--- src/rtl/chroma_pkg.sv ---
// Shared chroma-control constants, used by both the chroma controller and the keying mixer.
package chroma_pkg;
    localparam int PIX_W_DEF = 8;
    localparam int COL_W_DEF = 3;

    localparam logic [7:0] TON_RST     = 8'hA4;
    localparam logic [2:0] COLOR_L_RST = 3'b000;
    localparam logic [2:0] COLOR_P_RST = 3'b111;
endpackage

--- src/rtl/chroma_key_mixer_if.sv ---
// Pixel stream into and out of the chroma keyer: luma beats in, keyed RGB beats out.
interface chroma_key_mixer_if #(
    parameter int PIX_W = 8,
    parameter int COL_W = 3
);
    logic             in_valid;
    logic             in_ready;
    logic             in_sof;
    logic [PIX_W-1:0] in_luma;
    logic             out_valid;
    logic             out_ready;
    logic             out_sof;
    logic             out_fg;
    logic [COL_W-1:0] out_rgb;

    modport master (
        output in_valid, in_sof, in_luma, out_ready,
        input  in_ready, out_valid, out_sof, out_fg, out_rgb
    );

    modport slave (
        input  in_valid, in_sof, in_luma, out_ready,
        output in_ready, out_valid, out_sof, out_fg, out_rgb
    );
endinterface

--- src/rtl/chroma_cfg_shadow.sv ---
// Frame-start shadow of threshold/colours; the loading beat sees the new values via bypass.
module chroma_cfg_shadow
    import chroma_pkg::*;
#(
    parameter int PIX_W = PIX_W_DEF,
    parameter int COL_W = COL_W_DEF
) (
    input  logic             clk,
    input  logic             reset,
    input  logic             load,
    input  logic [PIX_W-1:0] ton,
    input  logic [COL_W-1:0] color_l,
    input  logic [COL_W-1:0] color_p,
    output logic [PIX_W-1:0] eff_ton,
    output logic [COL_W-1:0] eff_l,
    output logic [COL_W-1:0] eff_p
);
    logic [PIX_W-1:0] sh_ton;
    logic [COL_W-1:0] sh_l;
    logic [COL_W-1:0] sh_p;

    always_ff @(posedge clk) begin
        if (reset) begin
            sh_ton <= PIX_W'(TON_RST);
            sh_l   <= COL_W'(COLOR_L_RST);
            sh_p   <= COL_W'(COLOR_P_RST);
        end else if (load) begin
            sh_ton <= ton;
            sh_l   <= color_l;
            sh_p   <= color_p;
        end
    end

    // sof beat must key with the settings it is loading, not the previous frame's
    assign eff_ton = load ? ton     : sh_ton;
    assign eff_l   = load ? color_l : sh_l;
    assign eff_p   = load ? color_p : sh_p;
endmodule

--- src/rtl/chroma_key_mixer.sv ---
// Luma-threshold keyer: 2-stage pipeline with global stall, plus per-frame foreground count.
module chroma_key_mixer
    import chroma_pkg::*;
#(
    parameter int PIX_W = PIX_W_DEF,
    parameter int COL_W = COL_W_DEF,
    parameter int CNT_W = 19
) (
    input  logic             clk,
    input  logic             reset,
    input  logic [PIX_W-1:0] ton,
    input  logic [COL_W-1:0] color_l,
    input  logic [COL_W-1:0] color_p,
    chroma_key_mixer_if.slave pix,
    output logic [CNT_W-1:0] fg_count,
    output logic             cnt_valid
);
    typedef struct packed {
        logic             sof;
        logic             fg;
        logic [COL_W-1:0] rgb;
    } pix_t;

    localparam int STAGES = 2;
    localparam logic [CNT_W-1:0] CNT_MAX = '1;

    logic [PIX_W-1:0] eff_ton;
    logic [COL_W-1:0] eff_l;
    logic [COL_W-1:0] eff_p;
    logic             adv;
    logic             acc;
    logic [STAGES:1]  vld_pipe;
    pix_t             s1_d;
    pix_t             s1_q;
    pix_t             s2_q;
    logic [CNT_W-1:0] run_cnt;

    // Single advance for the whole pipe: a stalled output freezes both stages
    assign adv          = !vld_pipe[STAGES] || pix.out_ready;
    assign acc          = pix.in_valid && adv;
    assign pix.in_ready = adv;

    assign pix.out_valid = vld_pipe[STAGES];
    assign pix.out_sof   = s2_q.sof;
    assign pix.out_fg    = s2_q.fg;
    assign pix.out_rgb   = s2_q.rgb;

    chroma_cfg_shadow #(
        .PIX_W (PIX_W),
        .COL_W (COL_W)
    ) u_shadow (
        .clk     (clk),
        .reset   (reset),
        .load    (acc && pix.in_sof),
        .ton     (ton),
        .color_l (color_l),
        .color_p (color_p),
        .eff_ton (eff_ton),
        .eff_l   (eff_l),
        .eff_p   (eff_p)
    );

    always_comb begin
        s1_d.sof = pix.in_sof;
        s1_d.fg  = (pix.in_luma >= eff_ton);
        s1_d.rgb = s1_d.fg ? eff_l : eff_p;
    end

    always_ff @(posedge clk) begin
        if (reset) begin
            vld_pipe  <= '0;
            s1_q      <= '0;
            s2_q      <= '0;
            run_cnt   <= '0;
            fg_count  <= '0;
            cnt_valid <= 1'b0;
        end else begin
            cnt_valid <= 1'b0;
            if (adv) begin
                vld_pipe <= {vld_pipe[STAGES-1:1], pix.in_valid};
                if (vld_pipe[STAGES-1])
                    s2_q <= s1_q;
            end
            if (acc) begin
                s1_q <= s1_d;
                // Count is taken at accept time so a stalled output never delays publishing
                if (pix.in_sof) begin
                    fg_count  <= run_cnt;
                    cnt_valid <= 1'b1;
                    run_cnt   <= CNT_W'(s1_d.fg);
                end else if (s1_d.fg && run_cnt != CNT_MAX) begin
                    run_cnt <= run_cnt + 1'b1;
                end
            end
        end
    end
endmodule
--- src/flat_wrapper.sv ---
// flat-port wrapper written by rule: the top's interface ports become plain ports
module chroma_key_mixer_flat import chroma_pkg::*;
#(
    parameter int PIX_W = PIX_W_DEF,
    parameter int COL_W = COL_W_DEF,
    parameter int CNT_W = 19
)
  (clk, reset, ton, color_l, color_p, fg_count, cnt_valid, pix_in_valid, pix_in_sof, pix_in_luma, pix_out_ready, pix_in_ready, pix_out_valid, pix_out_sof, pix_out_fg, pix_out_rgb);
  chroma_key_mixer_if #(.PIX_W(PIX_W), .COL_W(COL_W)) pix_i ();
  input  logic clk;
  input  logic reset;
  input  logic [PIX_W-1:0] ton;
  input  logic [COL_W-1:0] color_l;
  input  logic [COL_W-1:0] color_p;
  output logic [CNT_W-1:0] fg_count;
  output logic cnt_valid;
  input wire logic [$bits(pix_i.in_valid)-1:0] pix_in_valid;
  input wire logic [$bits(pix_i.in_sof)-1:0] pix_in_sof;
  input wire logic [$bits(pix_i.in_luma)-1:0] pix_in_luma;
  input wire logic [$bits(pix_i.out_ready)-1:0] pix_out_ready;
  output wire logic [$bits(pix_i.in_ready)-1:0] pix_in_ready;
  output wire logic [$bits(pix_i.out_valid)-1:0] pix_out_valid;
  output wire logic [$bits(pix_i.out_sof)-1:0] pix_out_sof;
  output wire logic [$bits(pix_i.out_fg)-1:0] pix_out_fg;
  output wire logic [$bits(pix_i.out_rgb)-1:0] pix_out_rgb;
  assign pix_i.in_valid = pix_in_valid;
  assign pix_i.in_sof = pix_in_sof;
  assign pix_i.in_luma = pix_in_luma;
  assign pix_i.out_ready = pix_out_ready;
  assign pix_in_ready = pix_i.in_ready;
  assign pix_out_valid = pix_i.out_valid;
  assign pix_out_sof = pix_i.out_sof;
  assign pix_out_fg = pix_i.out_fg;
  assign pix_out_rgb = pix_i.out_rgb;
  chroma_key_mixer #(.PIX_W(PIX_W), .COL_W(COL_W), .CNT_W(CNT_W)) u_core (.clk(clk), .reset(reset), .ton(ton), .color_l(color_l), .color_p(color_p), .pix(pix_i), .fg_count(fg_count), .cnt_valid(cnt_valid));
endmodule
--- config.mk ---
export PLATFORM = asap7
export DESIGN_NAME = chroma_key_mixer_flat
export DESIGN_NICKNAME = d
export VERILOG_FILES = /design/src/rtl/chroma_pkg.sv /design/src/rtl/chroma_key_mixer_if.sv /design/src/rtl/chroma_cfg_shadow.sv /design/src/rtl/chroma_key_mixer.sv /design/src/flat_wrapper.sv
export SDC_FILE = /design/constraint.sdc
export NUM_CORES = 1
export LEC_CHECK = 0
export BUFFER_PORTS_ARGS = -buffer_cell BUFx2_ASAP7_75t_R
export CELL_PAD_IN_SITES_DETAIL_PLACEMENT = 2
export CELL_PAD_IN_SITES_GLOBAL_PLACEMENT = 2
export CORE_MARGIN = 0.5
export CORE_UTILIZATION = 41
export CORNER = BC
export CTS_CLUSTER_DIAMETER = 5
export DETAILED_ROUTE_END_ITERATION = 16
export GPL_ROUTABILITY_DRIVEN = 0
export GPL_TIMING_DRIVEN = 0
export PLACE_DENSITY = 0.86
export SKIP_CTS_REPAIR_TIMING = 1
export SLEW_MARGIN = 20
export SYNTH_ARGS = -nofsm -noshare
export SYNTH_HDL_FRONTEND = slang
export SYNTH_SLANG_ARGS = --single-unit
--- constraint.sdc ---
# times in ps, capacitances in fF
create_clock -name clk -period 720 [get_ports clk]
set_input_delay 144 -clock clk [delete_from_list [all_inputs] [get_ports clk]]
set_output_delay 144 -clock clk [all_outputs]
set_load 10 [all_outputs]
Yosys cells after proc, flatten, opt, wreduce, memory -nomap -nowiden --
Cells that the tools add are included.
Storage, ports and cells: output and inout port bits 27, logic and storage cells 34, input bits 27, flip-flop bits (word level) 65
Operators by class: order comparisons 1, add/sub/neg operators 1, mux-type cells 7, eq/ne operators 1, reduce and logical (&&, ||, !) cells 10, bitwise gates (word level) 1
Operators by type and width (count):
- 19-bit two-way mux | 2
- 19-bit by 1-bit adder with 19-bit output (second input constant) | 1
- 19-bit inequality test (second input constant) | 1
- 3-bit two-way mux | 3
- 8-bit >= comparator | 1
- 8-bit two-way mux | 1
- 2-bit AND reduction | 3
- 1-bit logical AND | 3
- 2-bit nonzero test | 1
- 2-bit OR reduction | 1
- 1-bit zero test | 1
- 1-bit logical OR | 1
- 1-bit two-way mux | 1
- 1-bit inverter | 1

Logic depth before layout (Yosys ltp) --
Gate-level depths: netlist of the first run.
depth after elaboration 9, depth in mapped cells 13, gate-level depth less buffers 8

Modules after synthesis --
A second synthesis of the first run with hierarchy kept.
Unflattened totals: cells, all modules 428, area, all modules 54.165 µm²
Modules (own cells, without submodules):
- chroma_key_mixer | cells each 354, area each 44.148 µm², instances 1, sequential area each 14.872 µm²
- chroma_cfg_shadow | cells each 74, area each 10.016 µm², instances 1, sequential area each 4.082 µm²

Least setup slack after synthesis of the first run --
OpenSTA, ideal clock, no wires.
path type input to register, start point input pix_in_sof, end point register u_core.run_cnt[13], path buffers 5, path slack 322.7 ps, library setup time 15.2 ps, arrival time 382.1 ps, data required time 704.8 ps, stages 12, cells stage by stage BUFx6f > OA211x2 > BUFx6f > BUFx6f > OA21x2 > XOR2x2 > AND4x1 > AO21x1 > BUFx6f > BUFx6f > AND5x1 > OA31x2
On the way: longest elaborated chain between the ends 6, elaborated cells on any way between the ends 7, classes of those cells order compare (1); mux (2); reduce/logical (4)
Ends and longest elaborated chain:
- from (decl) | line flat_wrapper.sv:18 | input wire logic [$bits(pix_i.in_sof)-1:0] pix_in_sof;
- 1-bit logical AND | line chroma_key_mixer.sv:54 | .load (acc && pix.in_sof),
- 8-bit two-way mux
- 8-bit >= comparator | line chroma_key_mixer.sv:65 | s1_d.fg = (pix.in_luma >= eff_ton);
- 1-bit logical AND | line chroma_key_mixer.sv:91 | end else if (s1_d.fg && run_cnt != CNT_MAX) begin
- 2-bit nonzero test (no source line)
- 2-bit AND reduction (no source line)
- to (signal assigned) | line chroma_key_mixer.sv:90 | run_cnt <= CNT_W'(s1_d.fg);
- to (signal assigned) | line chroma_key_mixer.sv:92 | run_cnt <= run_cnt + 1'b1;
- to (decl) | line chroma_key_mixer.sv:36 | logic [CNT_W-1:0] run_cnt;
Parallel ways exist; a longest one is shown, timed or not. A chain may end at the register's enable or synchronous reset.

Final worst setup path of the first run --
start point input pix_in_sof, end point register u_core.run_cnt[9]
Same word-level chain as after synthesis.

==> summary.md, run 1 <==
| Metric | Value |
|---|---|
| # diodes | `0` |
| DRC | `0` |
| #FFs+latches synth | `65` |
| Yosys cell types | `35` |
| CP startpoint kind | `input pin` |
| Total die area | `157 um^2` |
| Cell Rows | `42` |
| H-tree Lvls | `3` |
| Die width | `12.5 um` |
| Worst Setup SP | `pix_in_sof` |
| DRT iter0 DRCs | `70` |
| Vias | `4200` |
| Most common flop cell mapped by yosys | `DFFHQNx1` |
| Nets | `530` |
| Worst Path Required | `754 ps` |
| IO Pins | `54` |
| Final HPWL DP | `956 um` |
| Reg2reg path depth | `8` |
| Layout Skew | `3.33 ps` |
| Final std cells w/o fill | `592` |
| Hold path start | `u_core.vld_pipe[1]$_SDFFE_PP0P_` |
| Starting Density | `42.0%` |
| P_leak | `39.9 nW` |
| FMAX | `2720 MHz` |
| Pins Over Slew Limit | `0` |
| Vias in the first global route | `4186` |
| Area Overhead vs Synth | `14.5%` |
| Multi-input logic area | `29.8 um^2` |
| Routed wl M3 | `642 um` |
| Hold WC Path Type | `reg -> reg` |
| Yosys warnings | `1` |
| Worst R2R Setup Slack | `396 ps` |
| Final-report hold violation count | `0` |
| CTS tree | `built` |
| Antenna Nets Post-Route | `0` |
| VDD IR-drop max | `1320 uV` |
| Slew @ Worst Pin | `53.3 ps` |
| Relative slew margins | `83.4%` |
| Largest net degree at the start of global routing | `11` |
| Most frequent cells in the layout | `BUFx2, DFFHQNx1, INVx1` |
| Post-synth ARST share | `0%` |
| Mapped Area | `54.6 um^2` |
| Clock-pin slew on the worst setup and hold paths | `16 ps` |
| Clock period minus worst slack | `367 ps` |
| Share of post-route cells with drive strength above 1 | `39.0%` |
| Part of the cycle the worst path needs | `51.0%` |
| Critical path peak fanout | `10` |
| Syn_nets | `468` |
| Capturing point of the worst reg2reg path | `u_core.run_cnt[13]$_SDFFE_PP0P_` |
| Hold Path Stages | `1` |
| WL/cell | `2.19 um` |
| Final setup fails | `0` |
| Placed insts | `576` |
| Height of the chip | `12.5 um` |
| DR pass1 iterations | `4` |
| Clk Latency, worst-skew pair | `47 ps` |
| Grt ovf | `0` |
| Seq/Total Area, Yosys | `34.7%` |
| Worst setup EP type | `register` |
| Detailed Route WL | `1.30 mm` |
| Core Box Area | `130 um^2` |
| CTS Root Cell | `BUFx4` |
| Arrival time worst endpoint | `402 ps` |
| MaxCap Viol Count | `0` |
| Overall power | `0.328 mW` |
| Reg area | `19.0 um^2` |
| CTS buffer count | `9` |
| Wl on M2 | `552 um` |
| Power Dens Cells | `5250 nW/um^2` |
| Util after Layout | `48.1%` |
| First-pass GRT wire length | `2.05 mm` |
| GRT Total Usage | `10.7%` |
| Setup TNS | `0 ps` |
| Critical path type | `in -> reg` |
| Synthesized instance count | `441` |
| Maximum clock insertion buffer count | `2` |
| DR WL M4 | `72 um` |
| Outcome | `finished, final reports clean` |
| Syn Area/Cell | `0.124 um^2` |
| Via density | `7.09` |
| Worst Hold End | `u_core.vld_pipe[2]$_SDFFE_PP0P_` |
| Commonest non-fill, non-tap cell in the layout | `BUFx2` |
| Clock sink total | `65` |
| Count of input and output buffers | `51` |
| Filler cell count | `910` |
| Unrepaired setup endpoints after global routing | `no` |
| FF-to-FF Start | `u_core.run_cnt[1]$_SDFFE_PP0P_` |
[per-layer routing]
layer  part of all wire (%)  track usage (%)  vias up
M7                        0                0        -
M2                       43             24.3     2335
M1                        -                -     1638
M3                       49             22.2      184
M4                      5.6             2.11       43
M5                      2.2             3.02        0
M6                        0                0        0
[worst max-delay path: stages]
cell,delay [ps]
BUFx6f,13
OA211x2,30
BUFx6f,17
BUFx6f,17
OA21x2,23
XOR2x2,25
AND4x1,27
AOI21x1,23
BUFx3,30
OR5x1,35
NAND3x1,11
[cells in the mapped netlist, types with 3 or more instances]
cell type / instances / share of area, %
AND4x1: 10 / 1.9
NOR2x1: 40 / 6.4
BUFx6f: 7 / 1.9
MAJx2: 3 / 0.72
OR4x1: 7 / 1.3
AND3x1: 15 / 2.4
AO32x1: 9 / 1.9
AO21x1: 16 / 2.6
OR2x2: 19 / 3.0
DFFHQNx1: 65 / 35
BUFx2: 25 / 3.3
BUFx3: 3 / 0.48
AND5x1: 5 / 1.1
NAND2x1: 36 / 5.8
OR5x1: 7 / 1.5
OR3x1: 23 / 3.7
OA21x2: 17 / 3.2
AOI21x1: 5 / 1.1
OR3x2: 3 / 0.56
INVx1: 61 / 4.9
AND2x2: 5 / 0.80
OA31x2: 14 / 5.6
OA211x2: 29 / 6.2
[per-stage QoR]
step	hold WS, ps	worst slack [ps]	instance area [um^2]
2_1_floorplan	39.2	323	54.6
3_3_place_gp	40.9	307	60.7
3_5_place_dp	41.2	305	60.7
4_1_cts	40.7	355	62.4
5_1_grt	42.9	348	62.4
6_report	40.1	353	62.4
[logic make-up (layout without fill, tap and decap cells)]
family          count (synthesis)  count (layout)  synth area share [%]
compound gates                 98              98                  22.9
xor+xnor                        5               5                  1.50
fa+ha+maj                       3               3                 0.722
simple gates                  174             174                  29.6
flops                          65              65                  34.7
buf+inv                        96             163                  10.6
[report_power, final]
part,leakage (nW),internal (mW),switching [mW],total [mW]
clock,1.31,0.0532,0.0497,0.103
combinational,28.2,0.0299,0.0460,0.0759
sequential,10.4,0.145,0.00396,0.149
total,39.9,0.228,0.0996,0.328
[registers in the layout, summed over array words and instances (netlist names)]
| register | flops |
|---|---|
| u_core.u_shadow.sh_ton | 8 |
| u_core.u_shadow.sh_p | 3 |
| u_core.pix.out_rgb | 3 |
| u_core.s1_q | 5 |
| u_core.fg_count | 19 |
| u_core.cnt_valid | 1 |
| u_core.u_shadow.sh_l | 3 |
| u_core.vld_pipe | 2 |
| u_core.pix.out_fg | 1 |
| u_core.pix.out_sof | 1 |
| u_core.run_cnt | 19 |
[worst max path at each step]
stage,endpoint,slack (ps),cells past startpoint
3_3_place_gp,u_core.run_cnt[13]$_SDFFE_PP0P_,307,12
3_5_place_dp,u_core.run_cnt[13]$_SDFFE_PP0P_,305,12
4_1_cts,pix_in_ready,355,4
6_report,u_core.run_cnt[9]$_SDFFE_PP0P_,353,11
2_1_floorplan,u_core.run_cnt[13]$_SDFFE_PP0P_,323,12
5_1_grt,u_core.run_cnt[9]$_SDFFE_PP0P_,348,11
[area by class of cell]
cell class / count / share of cell area, %
plain buffers: 35 / 4.97
clock buffers: 15 / 2.64
clock inverters: 1 / 0.117
inverters: 61 / 4.27
multi-input cells: 280 / 47.8
flip-flops and latches: 65 / 30.4
well taps: 84 / 3.92
repair buffers: 51 / 5.95
Power figures use the tool's default switching activity.
==> run 2, diff against run 1 <==
Settings changed: CORE_UTILIZATION 41 to 34, PLACE_DENSITY 0.86 to 0.77.
Clock period 720 ps to 304 ps, I/O delays scaled along.
==> run 2 against run 1 <==
Sequential cell count did not move. First-iteration DRC count rose by 30%. Non-clock buffer count rose by 15. Total power rose to 2.6 times the previous value. Wire length rose by 3.7%. Hold slack got worse by 5.6 ps. Largest power group unchanged.
==> summary.md, run 2 (synthesis gave the netlist of run 1 again) <==
| Metric | Value |
|---|---|
| DRT iter0 DRCs | `91 (+30%)` |
| P_leak | `43.6 nW (+9.2%)` |
| Overall power | `0.864 mW (+160%)` |
| Final std cells w/o fill | `614 (+3.7%)` |
| Commonest non-fill, non-tap cell in the layout | `BUFx2` |
| First-pass GRT wire length | `2.07 mm (+0.98%)` |
| Clk Latency, worst-skew pair | `47 ps (about the same)` |
| Via density | `6.92 (-2.5%)` |
| DRC | `0 (unchanged)` |
| Util after Layout | `41.8% (-6.3 points)` |
| Arrival time worst endpoint | `340 ps (-62 ps)` |
| IO Pins | `54 (unchanged)` |
| CP Cell Sequence | `OR3x2, OR5x1, OR4x1, OR3x2, OR3x2, BUFx6f, AO21x1, NAND3x1` |
| Max incr delay on CP | `52 ps (+18 ps)` |
| Filler cell count | `998 (+9.7%)` |
| Slowest CP cell | `DFFHQNx2` |
| Capturing point of the worst reg2reg path | `u_core.run_cnt[9]$_SDFFE_PP0P_` |
| Dpl ws | `-19.7 ps (-325 ps)` |
| Clock-pin slew on the worst setup and hold paths | `17 ps (about the same)` |
| Worst Path Required | `342 ps (-412 ps)` |
| Height of the chip | `13.7 um (+9.0%)` |
| Largest regs | `u_core.fg_count: 19 flops, u_core.run_cnt: 19 flops, u_core.u_shadow.sh_ton: 8 flops` |
| # diodes | `0 (unchanged)` |
| Reg area | `19.0 um^2 (+0.46%)` |
| DR pass1 iterations | `4 (unchanged)` |
| Detailed Route WL | `1.35 mm (+3.7%)` |
| Clock sink total | `65 (unchanged)` |
| Cell Rows | `46 (+9.5%)` |
| Starting Density | `34.9% (-7.1 points)` |
| Unrepaired setup endpoints after global routing | `yes` |
| Layout Skew | `3.38 ps (+0.0511 ps)` |
| Hold WC Path Type | `in -> reg` |
| FMAX | `3320 MHz` |
| Part of the cycle the worst path needs | `99.2%` |
| Worst setup EP type | `register` |
| CTS Root Cell | `BUFx4` |
| Post-route setup slack | `2.34 ps (-350 ps)` |
| Placed insts | `584 (+1.4%)` |
| Most frequent cells in the layout | `BUFx2, INVx1, DFFHQNx1` |
| Largest net degree at the start of global routing | `12 (+1)` |
| Critical path type | `reg -> reg` |
| CTS tree | `built` |
| Grt ovf | `0 (unchanged)` |
| Share of post-route cells with drive strength above 1 | `42.1% (+3.2 points)` |
| Relative slew margins | `83.4% (+0.087 points)` |
| Worst R2R Setup Slack | `2 ps (-394 ps)` |
| GRT Total Usage | `9.08% (-1.6 points)` |
| H-tree Lvls | `3 (unchanged)` |
| MaxCap Viol Count | `0 (unchanged)` |
| CP startpoint kind | `register` |
| Crit path top cell by count | `OR3x2` |
| Final HPWL DP | `981 um (+2.7%)` |
| Maximum clock insertion buffer count | `2 (unchanged)` |
| Clock period minus worst slack | `302 ps` |
| Vias in the first global route | `4142 (-1.1%)` |
| Nets | `545 (+2.8%)` |
| Hold path start | `ton[2]` |
| Hold Path Stages | `3 (+2)` |
| Area Overhead vs Synth | `19.7%` |
| Count of input and output buffers | `51 (unchanged)` |
| Critical path peak fanout | `10 (unchanged)` |
| Core Box Area | `156 um^2 (+20%)` |
| VDD IR-drop max | `2810 uV (+110%)` |
| Outcome | `finished, final reports clean` |
| CTS buffer count | `9 (unchanged)` |
| Power Dens Cells | `13200 nW/um^2 (+150%)` |
| Worst Hold End | `u_core.u_shadow.sh_ton[2]$_SDFF_PP1_` |
| Slew @ Worst Pin | `53.0 ps (-0.277 ps)` |
| WL/cell | `2.19 um (about the same)` |
| Final-report hold violation count | `0 (unchanged)` |
| FF-to-FF Start | `u_core.run_cnt[0]$_SDFFE_PP0P_` |
| Vias | `4247 (+1.1%)` |
| Multi-input logic area | `30.1 um^2 (+1.0%)` |
| Setup TNS | `0 ps (unchanged)` |
| Reg2reg path depth | `8 (unchanged)` |
| Antenna Nets Post-Route | `0 (unchanged)` |
| Final setup fails | `0 (unchanged)` |
| Pins Over Slew Limit | `0 (unchanged)` |
| Total die area | `187 um^2 (+19%)` |
| Die width | `13.7 um (+9.0%)` |
-- run 2: metal layers --
layer / wire length, um / vias to the layer above / global-route usage (%)
M1: - / 1666 / -
M2: 590 / 2390 / 21.3
M3: 645 / 146 / 18.0
M4: 70 / 45 / 1.66
M5: 38 / 0 / 3.13
M6: 0 / 0 / 0
M7: 0 / - / 0
-- run 2: how the worst max path moves through the flow --
stage	startpoint	endpoint	slack, ps
finish	u_core.run_cnt[0]$_SDFFE_PP0P_	u_core.run_cnt[9]$_SDFFE_PP0P_	2
global route	u_core.run_cnt[0]$_SDFFE_PP0P_	u_core.run_cnt[9]$_SDFFE_PP0P_	-2
CTS	u_core.run_cnt[0]$_SDFFE_PP0P_	u_core.run_cnt[13]$_SDFFE_PP0P_	-16
detailed placement	pix_in_valid	u_core.run_cnt[14]$_SDFFE_PP0P_	-20
global placement	pix_in_valid	u_core.run_cnt[9]$_SDFFE_PP0P_	-19
floorplan	pix_in_sof	u_core.run_cnt[13]$_SDFFE_PP0P_	2
-- run 2: cell type report --
class | instances | area share [%]
plain buffers | 35 | 5.16
clock buffers | 14 | 3.46
clock inverters | 1 | 0.156
inverters | 61 | 4.09
multi-input cells | 280 | 46.2
flip-flops and latches | 65 | 29.2
well taps | 92 | 4.11
repair buffers | 66 | 7.70
-- run 2: metrics by stage --
step	area [um^2]	hold slack, ps
2_1_floorplan	55.0	39.2
3_3_place_gp	61.4	41.1
3_5_place_dp	61.4	41.5
4_1_cts	63.7	32.6
5_1_grt	65.3	31.4
6_report	65.3	34.5
-- run 2: power breakdown --
part | total [mW] | internal (mW) | switching (mW) | leakage, nW
Sequential | 0.353 | 0.344 | 0.00903 | 10.7
Clock | 0.326 | 0.198 | 0.128 | 2.08
Combinational | 0.185 | 0.0749 | 0.110 | 30.8
-- run 2: critical path: cells and delay by family, from the launching register on --
kind / cells / cell delay (ps)
and+or+nand+nor: 6 / 195
DFF: 1 / 52
buffers and inverters: 1 / 22
AOI/OAI and AO/OA: 1 / 18
==> run 3, diff against run 2 <==
Settings changed: BUFFER_PORTS_ARGS -buffer_cell BUFx2_ASAP7_75t_R to -buffer_cell BUFx4_ASAP7_75t_R, HOLD_SLACK_MARGIN set to 15.0.
==> run 3 against run 2 <==
Register-to-register slack improved by 6 ps. Wire length is 0.89% higher. Non-clock buffer count rose by 4. Critical path depth grew 1. First-iteration DRC count is 26% lower. Critical endpoint is now u_core.run_cnt[4]$_SDFFE_PP0P_. Final cell count increased by 0.81%. Highest routed layer unchanged. Via count is 1.1% lower. Sequential share of layout area decreased by 0.87 points. Maximum frequency is 2.2% higher. Final area grew 3.1%. Critical path type unchanged.
==> summary.md, run 3 (synthesis gave the netlist of run 1 again) <==
| Metric | Value |
|---|---|
| Outcome | `finished, final reports clean` |
| VDD IR-drop max | `4410 uV (+57%)` |
| Hold path start | `ton[2]` |
| WL/cell | `2.19 um (about the same)` |
| Share of post-route cells with drive strength above 1 | `42.7% (+0.55 points)` |
| DR pass1 iterations | `4 (unchanged)` |
| Pins Over Slew Limit | `0 (unchanged)` |
| Final-report hold violation count | `0 (unchanged)` |
| Worst Setup SP | `u_core.run_cnt[8]$_SDFFE_PP0P_` |
| Layout Skew | `3.17 ps (-0.207 ps)` |
| Part of the cycle the worst path needs | `97.1% (-2.1 points)` |
| Via density | `6.79 (-1.9%)` |
| Antenna Nets Post-Route | `0 (unchanged)` |
| MaxCap Viol Count | `0 (unchanged)` |
| # diodes | `0 (unchanged)` |
| Filler cell count | `1008 (+1.0%)` |
| Maximum clock insertion buffer count | `2 (unchanged)` |
| Wl on M2 | `577 um (-2.2%)` |
| Count of input and output buffers | `51 (unchanged)` |
| GRT Total Usage | `9.17% (+0.088 points)` |
| DRC | `0 (unchanged)` |
| Slew @ Worst Pin | `52.8 ps (-0.161 ps)` |
| Power Dens Cells | `13300 nW/um^2 (+0.44%)` |
| Critical path peak fanout | `7 (-3)` |
| Clock-pin slew on the worst setup and hold paths | `19 ps (+2 ps)` |
| Core Box Area | `156 um^2 (unchanged)` |
| Critical path type | `reg -> reg` |
| CTS buffer count | `9 (unchanged)` |
| CP startpoint kind | `register` |
| Clk Latency, worst-skew pair | `48 ps (about the same)` |
| Total die area | `187 um^2 (unchanged)` |
| Worst Path Required | `340 ps (-2 ps)` |
| Post-DP Area | `62.9 um^2 (+2.4%)` |
| Setup TNS | `0 ps (unchanged)` |
| Placed insts | `584 (unchanged)` |
| Largest regs | `u_core.fg_count: 19 flops, u_core.run_cnt: 19 flops, u_core.u_shadow.sh_ton: 8 flops` |
| P_leak | `46.0 nW (+5.4%)` |
| Routed wl M3 | `660 um (+2.3%)` |
| H-tree Lvls | `3 (unchanged)` |
| Worst setup EP type | `register` |
| FF-to-FF Start | `u_core.run_cnt[8]$_SDFFE_PP0P_` |
| CTS Root Cell | `BUFx4` |
| Clock sink total | `65 (unchanged)` |
| Commonest non-fill, non-tap cell in the layout | `INVx1` |
| Arrival time worst endpoint | `332 ps (-8 ps)` |
| Cell area after layout | `67.3 um^2 (+3.1%)` |
| CTS tree | `built` |
| Relative slew margins | `83.5% (about the same)` |
| CP Cell Sequence | `BUFx6f, OR4x1, OR5x1, OR4x1, OR3x2, OR3x2, AND2x4, AO21x1, OAI22x1` |
| Hold WC Path Type | `in -> reg` |
| Vias in the first global route | `4227 (+2.1%)` |
| Final std cells w/o fill | `619 (+0.81%)` |
| Nets | `549 (+0.73%)` |
| Height of the chip | `13.7 um (unchanged)` |
| IO Pins | `54 (unchanged)` |
| Vias | `4202 (-1.1%)` |
| First-pass GRT wire length | `2.07 mm (+0.29%)` |
| Util after Layout | `43.1% (+1.3 points)` |
| Cell Rows | `46 (unchanged)` |
| Starting Density | `34.9% (unchanged)` |
| Die width | `13.7 um (unchanged)` |
| Detailed Route WL | `1.36 mm (+0.89%)` |
| FMAX | `3390 MHz (+2.2%)` |
| Slowest CP cell | `OR5x1` |
| Final HPWL DP | `990 um (+0.91%)` |
| Clock period minus worst slack | `295 ps (-6.35 ps)` |
| Largest net degree at the start of global routing | `13 (+1)` |
| Final setup fails | `0 (unchanged)` |
| Worst Hold Slack | `37.4 ps (+2.93 ps)` |
| DR WL M4 | `83 um (+19%)` |
| Area Overhead vs Synth | `23.3%` |
| Grt ovf | `0 (unchanged)` |
| Most frequent cells in the layout | `INVx1, BUFx4, DFFHQNx1` |
| DRT iter0 DRCs | `67 (-26%)` |
| Max incr delay on CP | `41 ps (-11 ps)` |
==> run 3: changes by cell type in the layout (fill, tap and decap cells not counted), sizes merged <==
cell and change:
BUF +3, INV +2
==> run 3: worst max-delay path: cells and delay by family (launching register included) <==
kind,cells,cell delay [ps]
DFF,1,39
buffers and inverters,1,17
AOI/OAI and AO/OA,2,32
and+or+nand+nor,6,191
==> run 3: path summary, 6_finish.rpt <==
check / endpoint / slack (ps) / cells after the start
hold / removal: u_core.u_shadow.sh_ton[2]$_SDFF_PP1_ / 37 / 3
setup / recovery: u_core.run_cnt[4]$_SDFFE_PP0P_ / 9 / 9
setup reg to reg: u_core.run_cnt[4]$_SDFFE_PP0P_ / 9 / 9
hold reg to reg: u_core.vld_pipe[2]$_SDFFE_PP0P_ / 39 / 1
==> run 3: metal layers <==
| metal | up-vias | track usage [%] | part of all wire [%] |
|---|---|---|---|
| M1 | 1674 | - | - |
| M2 | 2302 | 21.1 | 43 |
| M3 | 183 | 18.6 | 49 |
| M4 | 43 | 1.81 | 6.1 |
| M5 | 0 | 3.02 | 2.6 |
| M6 | 0 | 0 | 0 |
| M7 | - | 0 | 0 |
==> run 3: final cells by class <==
| type | instances | area (um^2) | share of cell area [%] |
|---|---|---|---|
| multi-input cells | 280 | 30.1 | 44.8 |
| flip-flops and latches | 65 | 19.0 | 28.3 |
| repair buffers | 70 | 6.87 | 10.2 |
| plain buffers | 35 | 3.37 | 5.01 |
| well taps | 92 | 2.68 | 3.99 |
| inverters | 61 | 2.67 | 3.97 |
| clock buffers | 13 | 2.26 | 3.36 |
| clock inverters | 3 | 0.262 | 0.390 |
==> run 3: power breakdown <==
| part | internal (mW) | switching, mW | total (mW) | leakage (nW) |
|---|---|---|---|---|
| combinational | 0.0863 | 0.111 | 0.197 | 33.0 |
| clock | 0.208 | 0.136 | 0.344 | 2.25 |
| sequential | 0.343 | 0.00873 | 0.352 | 10.7 |
| total | 0.638 | 0.256 | 0.894 | 46.0 |
==> run 3: stage by stage <==
step	worst slack [ps]	total power, mW
floorplan	1.79	0.510
global placement	-22.5	0.555
detailed placement	-25.1	0.558
CTS	-13.6	0.895
global route	-0.0453	0.917
finish	8.70	0.894
